<file path="config.mk">
export PLATFORM = asap7
export DESIGN_NAME = res_ram_arb
export DESIGN_NICKNAME = d
export VERILOG_FILES = /design/src/rtl/res_ram_arb.sv
export SDC_FILE = /design/constraint.sdc
export NUM_CORES = 1
export LEC_CHECK = 0
export ABC_AREA = 1
export BUFFER_PORTS_ARGS = -buffer_cell BUFx2_ASAP7_75t_R
export CORE_ASPECT_RATIO = 0.6
export CORE_UTILIZATION = 52
export CORNER = TC
export DETAILED_ROUTE_END_ITERATION = 10
export MAX_ROUTING_LAYER = M5
export PLACE_DENSITY = 0.72
export SYNTH_ARGS = -nofsm -noshare
export SYNTH_HDL_FRONTEND = slang
export SYNTH_SLANG_ARGS = --single-unit
</file>
<file path="constraint.sdc">
# times in ps, capacitances in fF
create_clock -name clk -period 997 [get_ports clk]
set_clock_uncertainty 20 [all_clocks]
set_input_delay 149.55 -clock clk [delete_from_list [all_inputs] [get_ports clk]]
set_output_delay 149.55 -clock clk [all_outputs]
set_load 0.5 [all_outputs]
</file>
<file path="src/rtl/res_ram_arb.sv">
`default_nettype none
// ----------------------------------------------------------------------------
// res_ram_arb : result RAM arbiter, buffered write-back stream vs. host reads.
// Optional macro RAW_FWD_EN forwards queued write data to hazard reads. Rev 1.0
// ----------------------------------------------------------------------------
module res_ram_arb #(
  parameter int WBUF_DEPTH = 8,
  parameter int HI_WM      = 6,
  parameter int RD_MAX     = 4
) (
  input  logic                        clk,
  input  logic                        rst,
  input  logic                        wb_we_n,
  input  logic [7:0]                  wb_addr,
  input  logic [31:0]                 wb_data,
  input  logic                        rd_req,
  input  logic [7:0]                  rd_addr,
  output logic                        rd_gnt,
  output logic                        rd_valid,
  output logic [31:0]                 rd_data,
  output logic                        ram_csn,
  output logic                        ram_wen,
  output logic [7:0]                  ram_addr,
  output logic [31:0]                 ram_wdata,
  input  logic [31:0]                 ram_rdata,
  output logic [$clog2(WBUF_DEPTH):0] wbuf_level,
  output logic                        ovf
);
  localparam int AW = $clog2(WBUF_DEPTH);
  localparam int LW = AW + 1;
  localparam int SW = $clog2(RD_MAX + 1);
  localparam logic [LW-1:0] FULL_LVL   = LW'(WBUF_DEPTH);
  localparam logic [LW-1:0] HI_LVL     = LW'(HI_WM);
  localparam logic [SW-1:0] STREAK_MAX = SW'(RD_MAX);

  typedef enum logic [1:0] {
    GS_IDLE = 2'd0,
    GS_RD   = 2'd1,
    GS_WR   = 2'd2
  } gs_e;

  gs_e           gs_q, gs_d;
  logic [LW-1:0] wr_ptr_q, wr_ptr_d;
  logic [LW-1:0] rd_ptr_q, rd_ptr_d;
  logic [SW-1:0] rd_streak_q, rd_streak_d;
  logic [7:0]    ram_addr_q, ram_addr_d;
  logic [31:0]   ram_wdata_q, ram_wdata_d;
  logic          ovf_q, ovf_d;

  logic [7:0]    fifo_addr_q [WBUF_DEPTH];
  logic [31:0]   fifo_data_q [WBUF_DEPTH];

  logic [LW-1:0] level;
  logic          empty, full, push, pop, hazard;
  logic [AW-1:0] scan_idx;
  logic [7:0]    head_addr;
  logic [31:0]   head_data;

`ifdef RAW_FWD_EN
  logic [31:0]   fwd_data;
  logic [31:0]   fwd_data_q, fwd_data_d;
  logic          fwd_q, fwd_d, fwd_hit;
`endif

  // Extra pointer MSB distinguishes full from empty.
  assign level      = wr_ptr_q - rd_ptr_q;
  assign empty      = (level == '0);
  assign full       = (level == FULL_LVL);
  assign head_addr  = fifo_addr_q[rd_ptr_q[AW-1:0]];
  assign head_data  = fifo_data_q[rd_ptr_q[AW-1:0]];
  assign pop        = (gs_d == GS_WR);
  assign push       = !wb_we_n && (!full || pop);
  assign wbuf_level = level;
  assign ovf        = ovf_q;
  assign rd_valid   = (gs_q == GS_RD);

  // Only queued entries count; the same-cycle push is not yet in the array.
  always_comb begin
    hazard   = 1'b0;
    scan_idx = '0;
`ifdef RAW_FWD_EN
    fwd_data = '0;
`endif
    for (int k = 0; k < WBUF_DEPTH; k++) begin
      scan_idx = rd_ptr_q[AW-1:0] + AW'(k);
      if ((LW'(k) < level) && (fifo_addr_q[scan_idx] == rd_addr)) begin
        hazard = 1'b1;
`ifdef RAW_FWD_EN
        fwd_data = fifo_data_q[scan_idx];
`endif
      end
    end
  end

  always_comb begin
    gs_d        = GS_IDLE;
    rd_streak_d = '0;
    ram_csn     = 1'b1;
    ram_wen     = 1'b1;
    ram_addr    = ram_addr_q;
    ram_wdata   = ram_wdata_q;
    rd_gnt      = 1'b0;
`ifdef RAW_FWD_EN
    fwd_hit     = 1'b0;
`endif
    if (!empty && ((level >= HI_LVL) || (rd_streak_q == STREAK_MAX) || full)) begin
      gs_d = GS_WR;
    end
`ifdef RAW_FWD_EN
    else if (rd_req) begin
`else
    else if (rd_req && !hazard) begin
`endif
      gs_d = GS_RD;
    end
    else if (!empty) begin
      gs_d = GS_WR;
    end

    case (gs_d)
      GS_RD: begin
        rd_gnt      = 1'b1;
        rd_streak_d = (rd_streak_q == STREAK_MAX) ? rd_streak_q : rd_streak_q + SW'(1);
`ifdef RAW_FWD_EN
        fwd_hit = hazard;
        if (!hazard) begin
`else
        begin
`endif
          ram_csn  = 1'b0;
          ram_addr = rd_addr;
        end
      end
      GS_WR: begin
        ram_csn   = 1'b0;
        ram_wen   = 1'b0;
        ram_addr  = head_addr;
        ram_wdata = head_data;
      end
      default: begin
      end
    endcase
  end

  always_comb begin
    wr_ptr_d    = wr_ptr_q + LW'(push);
    rd_ptr_d    = rd_ptr_q + LW'(pop);
    ram_addr_d  = ram_addr;
    ram_wdata_d = ram_wdata;
    ovf_d       = ovf_q | (!wb_we_n && full && !pop);
  end

`ifdef RAW_FWD_EN
  always_comb begin
    fwd_d      = fwd_hit;
    fwd_data_d = fwd_hit ? fwd_data : fwd_data_q;
  end

  assign rd_data = fwd_q ? fwd_data_q : (rd_valid ? ram_rdata : '0);

  always_ff @(posedge clk or negedge rst) begin
    if (!rst) begin
      fwd_q      <= 1'b0;
      fwd_data_q <= '0;
    end else begin
      fwd_q      <= fwd_d;
      fwd_data_q <= fwd_data_d;
    end
  end
`else
  assign rd_data = rd_valid ? ram_rdata : '0;
`endif

  always_ff @(posedge clk or negedge rst) begin
    if (!rst) begin
      gs_q        <= GS_IDLE;
      wr_ptr_q    <= '0;
      rd_ptr_q    <= '0;
      rd_streak_q <= '0;
      ram_addr_q  <= '0;
      ram_wdata_q <= '0;
      ovf_q       <= 1'b0;
    end else begin
      gs_q        <= gs_d;
      wr_ptr_q    <= wr_ptr_d;
      rd_ptr_q    <= rd_ptr_d;
      rd_streak_q <= rd_streak_d;
      ram_addr_q  <= ram_addr_d;
      ram_wdata_q <= ram_wdata_d;
      ovf_q       <= ovf_d;
    end
  end

  // Entry storage needs no reset: validity comes from the pointers.
  always_ff @(posedge clk) begin
    if (push) begin
      fifo_addr_q[wr_ptr_q[AW-1:0]] <= wb_addr;
      fifo_data_q[wr_ptr_q[AW-1:0]] <= wb_data;
    end
  end

endmodule
`default_nettype wire

</file>
==> impl_metrics.toml, run 1 <==
[die]
core-area_um2 = 621
rows = 71
die_h_um = 21.5
io_pins = 165
dieArea_um2 = 740
start_util_pct = 53.0
die_w_um = 34.5

[sta]
tns_ps = 0
max_freq_mhz = 1020
setup_viol = 0
rsz0062_at_grt = "no"
fin_crit_sh_pct = 98.0
holdWs_ps = 33.1
fin_ws_ps = 19.8
min_period_ps = 977
slew_headroom_pct = 5.20
tightest_slew_ps = 303
drv_slew = 0
hold_viol = 0

[synth]
yosys_register_bits = 373
yosysWarnings = 1
syn_area_um2 = 329
synth_area_leaders = "DFFHQNx1, NOR2x1, AO21x1, OAI21x1, AOI21x1"
seq_area_frac_synth_pct = 34.5
synth_area_leader_cell = "DFFHQNx1"
yosys.cell_types.count = 30
avgSynthCellArea_um2 = 0.122
synth_top_area_share_pct = 28.4
syn_inst = 2691

[setup_path]
cp-end-kind = "primary output"
critPathLaunchType = "flop"
path_max_fanout = 201
cp_cell_sequence = "BUFx24 > NOR2x1 > AOI21x1 > BUFx6f > AOI21x1 > NOR2x1 > XOR2x2 > NAND2x1 > NOR2x1 > NAND2x1 > AOI21x1 > NOR2x1 > AOI21x1 > BUFx10 > NAND2x1 > OAI21x1 > BUFx2"
slowest_delay_ps = 73
cp.arrival_ps = 808
slowest_stage = "DFFASRHQNx1"
required_ps = 827
critPathKind = "reg2out"

[place]
io_buffer_count = 163
post-dp-hpwl_um = 5170
pre_cts_slack_ps = 108
gp_congestion = 0.717
place_inst = 2918

[clock_network]
clk_latency_ps = 94
cts_tree = "built"
ctsHtreeMaxLevel = 1
cts.clk_slew.worst_paths_ps = 18
clock-root-buffer = "BUFx8"
cts_sinks = 373
cts_max_path_buffers = 3
cts_inserted_buffers = 20

[worst_hold_path]
hp-class = "reg2reg"

[flow_run]
cap_violations = 0

[route]
routed_via_density = 7.90
wl_per_cell_um = 2.55
drt_pre_antenna_iters = 4
route.detailed.drc = 0
drt_iter0_drc = 528
vias = 23367
postRouteAntennaNets = 0
wirelength_um = 7560

[layout]
nFillCells = 3167
final_cells = 2958
mostFrequentLayoutCell = "NOR2x1"
antenna_cells = 0
nets = 2852
final_cell_mix = "NOR2x1, AO21x1, DFFHQNx1, NAND2x1, OAI21x1"
regArea_um2 = 113
multi_input_area_um2 = 195
area_growth_pct = 5.31
drive_gt1_share_pct = 13.7

[grt]
grt_max_degree = 202
grt_pass1_vias = 20734
track_usage_pct = 15.7
grt_pass1_wl_um = 11500
globalRouteOverflowTotal = 0

[outcome]
outcome = "completed"
## cell families after synthesis
| logic type | after synthesis | synth area share [%] |
|---|---|---|
| other cells | 2 | 0.0266 |
| fa+ha+maj | 2 | 0.124 |
| compound gates | 951 | 29.8 |
| simple gates | 1006 | 27.8 |
| flops | 373 | 34.5 |
| xor+xnor | 30 | 1.46 |
| buf+inv | 327 | 6.29 |
## flip-flops by register name, summed over array words and instances (netlist names)
| register | cells |
|---|---|
| ram_addr_q | 8 |
| wr_ptr_q | 4 |
| fifo_data_q | 256 |
| rd_streak_q | 3 |
| ram_wdata_q | 32 |
| gs_q | 2 |
| rd_ptr_q | 4 |
| fifo_addr_q | 64 |
## metal layers
metal  vias up  wire length [µm]  track usage (%)
M4         124              1090             5.15
M6           0                 0                -
M2       12760              3210             32.3
M7           -                 0                -
M3        1433              3090             20.4
M5           0               167             1.66
M1        9050                 -                -
## cell type report
cell class	count	share of cell area [%]
Inverter	126	1.62
Timing Repair Buffer	202	4.81
Clock buffer	30	2.17
Tie cell	54	0.682
Clock inverter	6	0.236
Multi-Input combinational cell	1989	56.2
Tap cell	178	1.50
Sequential cell	373	32.7
## worst max-delay path: cells and delay by family, from the launching register on
family | cells | cell delay [ps]
flops | 1 | 73
buf+inv | 4 | 166
compound gates | 5 | 161
xor+xnor | 1 | 29
simple gates | 7 | 168
## cells in the mapped netlist
| library cell | number |
|---|---|
| FAx1 | 2 |
| OR2x2 | 7 |
| AOI21x1 | 226 |
| TIELOx1 | 1 |
| AOI211x1 | 1 |
| INVx1 | 123 |
| DFFASRHQNx1 | 53 |
| XNOR2x2 | 5 |
| NAND2x1 | 278 |
| AND3x1 | 105 |
| BUFx4 | 1 |
| BUFx3 | 16 |
| OAI21x1 | 239 |
| TIEHIx1 | 1 |
| XOR2x2 | 25 |
| BUFx2 | 180 |
| OR4x1 | 24 |
| AO21x1 | 430 |
| OA211x2 | 29 |
| OA21x2 | 18 |
| AO32x1 | 8 |
| NAND3x1 | 27 |
| AND2x2 | 54 |
| BUFx6f | 2 |
| NOR2x1 | 486 |
| BUFx4f | 2 |
| DFFHQNx1 | 320 |
| OR3x1 | 11 |
| INVx2 | 3 |
| NOR3x1 | 14 |
## final timing paths
check / startpoint / endpoint / slack, ps / cells after the start
max: rd_ptr_q[0] / ram_wdata[9] / 20 / 17
min: ram_wdata_q[31] / ram_wdata_q[31] / 33 / 1
max reg2reg: rd_ptr_q[0] / ram_wdata_q[9] / 274 / 16
min reg2reg: ram_wdata_q[31] / ram_wdata_q[31] / 33 / 1
max in group asynchronous: rst / ram_wdata_q[31] / 825 / 2
min in group asynchronous: rst / ram_wdata_q[17] / 76 / 2
## through the flow
| step | util (%) | instance area (µm²) |
|---|---|---|
| floorplan | - | 331 |
| global placement | 54.3 | 337 |
| detailed placement | 54.3 | 337 |
| CTS | 55.6 | 346 |
| global route | 55.8 | 346 |
| finish | 55.8 | 346 |
## what timing repair did
item,in CTS,in global routing
endpoints found under the hold margin,0,0
resized for setup,0,8
hold buffers,0,0
endpoints found under the setup margin,0,40
setup buffers,0,3
Power of run 1 is not shown: default switching activity piles up to over one toggle a cycle in this logic, so the estimate is an artifact.
==> run 2, diff against run 1 <==
CORE_UTILIZATION = 50   (was 52)
PLACE_DENSITY = 0.7   (was 0.72)
clock period = 1180 ps   (was 997 ps; I/O delays follow)
==> run 2 against run 1 <==
Worst hold slack gained 0.21 ps. Largest cell class unchanged. Via count grew 0.83%. Worst setup slack gained 110 ps. Clock-buffer cell count shrank 1. Critical path depth grew 1. Register-to-register slack gained 130 ps. Wire length grew 1.3%.
==> impl_metrics.toml, run 2 (synthesis gave the netlist of run 1 again) <==
[layout]
area_growth_pct = 5.28
antenna_cells = 0
mostFrequentLayoutCell = "NOR2x1"
drive_gt1_share_pct = 13.6
final_cell_mix = "NOR2x1, AO21x1, DFFHQNx1, NAND2x1, OAI21x1"
final_cells = 2960
nets = 2849
final_core_util_pct = 53.2
largest_reg_flops = 256

[setup_path]
cp_common_cell = "NAND2x1"
critPathLaunchType = "flop"
slowest_delay_ps = 120
required_ps = 983
path_buf_inv = 4
slowest_stage = "XNOR2x2"
path_max_fanout = 37
cp_cell_sequence = "BUFx3 > XNOR2x2 > AOI21x1 > BUFx10 > AOI21x1 > NOR2x1 > NAND2x1 > NAND2x1 > NAND2x1 > NOR2x1 > NAND2x1 > AOI21x1 > NOR2x1 > AOI21x1 > BUFx3 > NAND2x1 > OAI21x1 > BUFx2"
path_delay_family = "buffers and inverters"
critPathKind = "reg2out"
cp-end-kind = "primary output"
cp.arrival_ps = 858

[sta]
tns_ps = 0
fin_crit_sh_pct = 89.4
min_period_ps = 1055
fin_ws_ps = 125
max_freq_mhz = 948
drv_slew = 0
rsz0062_at_grt = "no"
setup_viol = 0
hold_viol = 0
slew_headroom_pct = 19.4
tightest_slew_ps = 258

[die]
io_pins = 165
core-area_um2 = 651
dieArea_um2 = 768
die_h_um = 21.9
start_util_pct = 50.5
die_w_um = 35.1
rows = 73

[place]
gp_congestion = 0.695
pre_cts_slack_ps = 252
post-dp-hpwl_um = 5380
place_inst = 2924
io_buffer_count = 163

[clock_network]
cts-resized-gates = 0
clock-root-buffer = "BUFx8"
cts_tree = "built"
cts_setup_buffers = 0
clk_latency_ps = 95
ctsHtreeMaxLevel = 1
cts_max_path_buffers = 3
cts-hold-fix-buffers = 0
cts_inserted_buffers = 20
cts_sinks = 373
cts.clk_slew.worst_paths_ps = 23

[grt]
globalRouteOverflowTotal = 0
grt_pass1_vias = 20893
gr-usage-m3_pct = 19.8
grtUsagem2_pct = 31.9
grtUsagem4_pct = 4.61
track_usage_pct = 15.3
grt_max_degree = 100
grt_pass1_wl_um = 11600
gr-max-usage-layer = "M2"

[route]
m3_wirelength_um = 3110
wl_m2_um = 3290
route.detailed.drc = 0
drt_iter0_drc = 591
wl_per_cell_um = 2.59
drt_pre_antenna_iters = 4
postRouteAntennaNets = 0
wl_m4_um = 1090
routed_via_density = 7.96
vias = 23561
wirelength_um = 7660

[outcome]
outcome = "completed"

[worst_hold_path]
hp-class = "reg2reg"

[flow_run]
cap_violations = 0
[run 2: changes by cell type in the layout (fill, tap and decap cells not counted), moves of 2 or more]
cell	delta
BUFx3	+5
BUFx6f	-7
INVx4	-2
INVx5	+2
[run 2: layer usage]
layer	up-vias	part of all wire, %
M1	9044	-
M2	12858	43
M3	1517	41
M4	142	14
M5	0	2.2
M6	0	0
M7	-	0
[run 2: area by class of cell]
type / instances / area [µm²]
fill: 3299 / 305
multi-input combinational: 1989 / 195
sequential: 373 / 113
timing repair buffer: 199 / 15.7
clock buffer: 29 / 7.68
inverter: 126 / 5.61
tap: 183 / 5.34
tie: 54 / 2.36
clock inverter: 7 / 1.43
[run 2: metrics by stage]
stage	area, µm²	hold WS [ps]
2_1_floorplan	331	33.2
3_3_place_gp	337	33.7
3_5_place_dp	337	34.3
4_1_cts	346	33.7
5_1_grt	346	35.0
6_report	346	33.3
[run 2: worst paths after layout]
path | start | end | slack, ps | cells past startpoint
max in group asynchronous | rst | ram_wdata_q[31] | 975 | 2
worst max-delay path | rd_ptr_q[2] | ram_wdata[7] | 125 | 18
worst min-delay path | ram_wdata_q[1] | ram_wdata_q[1] | 33 | 1
min in group asynchronous | rst | ram_wdata_q[18] | 103 | 2
worst min register to register | ram_wdata_q[1] | ram_wdata_q[1] | 33 | 1
worst max register to register | rd_ptr_q[2] | ram_wdata_q[4] | 408 | 17
[run 2: worst reg2reg max path, stage by stage, from the launching register on]
cell,delay (ps)
DFFASRHQNx1,64
BUFx3,57
XNOR2x2,154
AOI21x1,77
BUFx10,54
AOI21x1,24
NOR2x1,18
NAND2x1,14
NAND2x1,14
NAND2x1,16
NOR2x1,13
NAND2x1,15
AOI21x1,15
NOR2x1,26
AOI21x1,31
BUFx3,56
NAND2x1,69
OAI21x1,19
Power of run 2 is left out for the same reason.
==> run 3, diff against run 2 <==
clock period = 1100 ps   (was 1180 ps; I/O delays follow)
==> run 3 against run 2 <==
The flow now finishes with violations (slew limit). Die area unchanged. Via count increased by 0.49%. First-iteration DRC count decreased by 19%. Wire length hardly changed. Critical endpoint is now ram_wdata[6].
==> impl_metrics.toml, run 3 (synthesis gave the netlist of run 1 again) <==
[sta]
tns_ps = 0
fin_crit_sh_pct = 97.9
rsz0062_at_grt = "no"
min_period_ps = 1077
setup_viol = 0
max_freq_mhz = 928
holdWs_ps = 33.6
tightest_slew_ps = 366
slew_headroom_pct = -14.3
hold_viol = 0
drv_slew = 43

[die]
die_h_um = 21.9
rows = 73
core-area_um2 = 651
die_w_um = 35.1
start_util_pct = 50.5
io_pins = 165
dieArea_um2 = 768

[clock_network]
cts_sinks = 373
cts_tree = "built"
cts_max_path_buffers = 3
cts_inserted_buffers = 20
ctsHtreeMaxLevel = 1
cts_setup_buffers = 0
clock-root-buffer = "BUFx8"
clk_latency_ps = 93
cts-resized-gates = 0
cts-hold-fix-buffers = 0
cts.clk_slew.worst_paths_ps = 19

[setup_path]
critPathLaunchType = "flop"
path_buf_inv = 4
cp_cell_sequence = "INVx5 > BUFx6f > NAND2x1 > AOI21x1 > NOR2x1 > NOR2x1 > NOR2x1 > XOR2x2 > OR3x1 > OAI21x1 > NOR3x1 > AOI21x1 > BUFx3 > NAND2x1 > OAI21x1 > BUFx2"
cp-end-kind = "primary output"
critPathKind = "reg2out"
slowest_delay_ps = 129
required_ps = 915
cp.arrival_ps = 892
slowest_stage = "DFFASRHQNx1"
path_delay_family = "buffers and inverters"
path_max_fanout = 85
cp_common_cell = "NOR2x1"

[grt]
grt_pass1_wl_um = 11700
track_usage_pct = 15.3
grt_pass1_vias = 21369
grt_max_degree = 95
globalRouteOverflowTotal = 0

[layout]
mostFrequentLayoutCell = "NOR2x1"
regArea_um2 = 113
nets = 2852
area_growth_pct = 5.15
multi_input_area_um2 = 195
final_cell_mix = "NOR2x1, AO21x1, DFFHQNx1, NAND2x1, OAI21x1"
drive_gt1_share_pct = 13.7
largest_reg_flops = 256
antenna_cells = 0
nFillCells = 3283
final_core_util_pct = 53.1
final_area_um2 = 346

[route]
routed_via_density = 7.99
postRouteAntennaNets = 0
route.detailed.drc = 0
wirelength_um = 7650
drt_iter0_drc = 480
vias = 23677
drt_pre_antenna_iters = 4
wl_per_cell_um = 2.58

[flow_run]
cap_violations = 0

[place]
post-dp-hpwl_um = 5240
placedInstanceArea_um2 = 338
io_buffer_count = 163
gp_congestion = 0.704

[outcome]
outcome = "finished, violations left"
violations = "slew limit"

[worst_hold_path]
hp-class = "reg2reg"
## run 3: cell types whose count changed in the layout (fill, tap and decap cells not counted)
cell | previous run | this run
CKINVDCx8 | 0 | 1
INVx4 | 0 | 1
INVx5 | 3 | 4
BUFx10 | 5 | 2
CKINVDCx9p33 | 1 | 0
BUFx6f | 8 | 14
INVx3 | 2 | 5
BUFx24 | 1 | 0
BUFx3 | 26 | 25
BUFx2 | 166 | 164
CKINVDCx6p67 | 1 | 0
## run 3: stage by stage
stage / std cells / setup slack [ps]
after floorplan: 2743 / 222
after global placement: 2927 / 160
after detailed placement: 2927 / 152
after CTS: 2963 / 44.2
after global routing: 2963 / 3.53
final: 2963 / 23.0
## run 3: worst reg2reg max path: stages (launching register included)
cell and delay, ps:
DFFASRHQNx1 129, INVx5 74, BUFx6f 81, NAND2x1 99, AOI21x1 22, NOR2x1 27
NOR2x1 16, NOR2x1 28, XOR2x2 34, OR3x1 33, OAI21x1 20, NOR3x1 27
AOI21x1 65, BUFx3 75, NAND2x1 33, OAI21x1 14
## run 3: area by class of cell
class | instances | area share, %
flip-flops and latches | 373 | 32.8
inverters | 126 | 1.62
multi-input cells | 1989 | 56.3
well taps | 183 | 1.54
repair buffers | 202 | 4.66
tie cells | 54 | 0.683
clock buffers | 25 | 1.99
clock inverters | 11 | 0.405
## run 3: final timing paths
check / startpoint / endpoint / slack [ps] / cells past startpoint
min: ram_wdata_q[14] / ram_wdata_q[14] / 34 / 1
min reg2reg: ram_wdata_q[14] / ram_wdata_q[14] / 34 / 1
min in group asynchronous: rst / ram_wdata_q[18] / 88 / 2
max reg2reg: rd_ptr_q[0] / ram_wdata_q[9] / 279 / 15
max in group asynchronous: rst / ram_wdata_q[30] / 914 / 2
max: rd_ptr_q[0] / ram_wdata[6] / 23 / 16
## run 3: per-layer routing
metal  up-vias  track usage, %  wire [µm]
M4         139            3.72        976
M2       13035            31.5       3260
M3        1453            21.0       3240
M5           0            1.69        177
M6           0               -          0
M1        9050               -          -
M7           -               -          0
Power of run 3 is left out for the same reason.
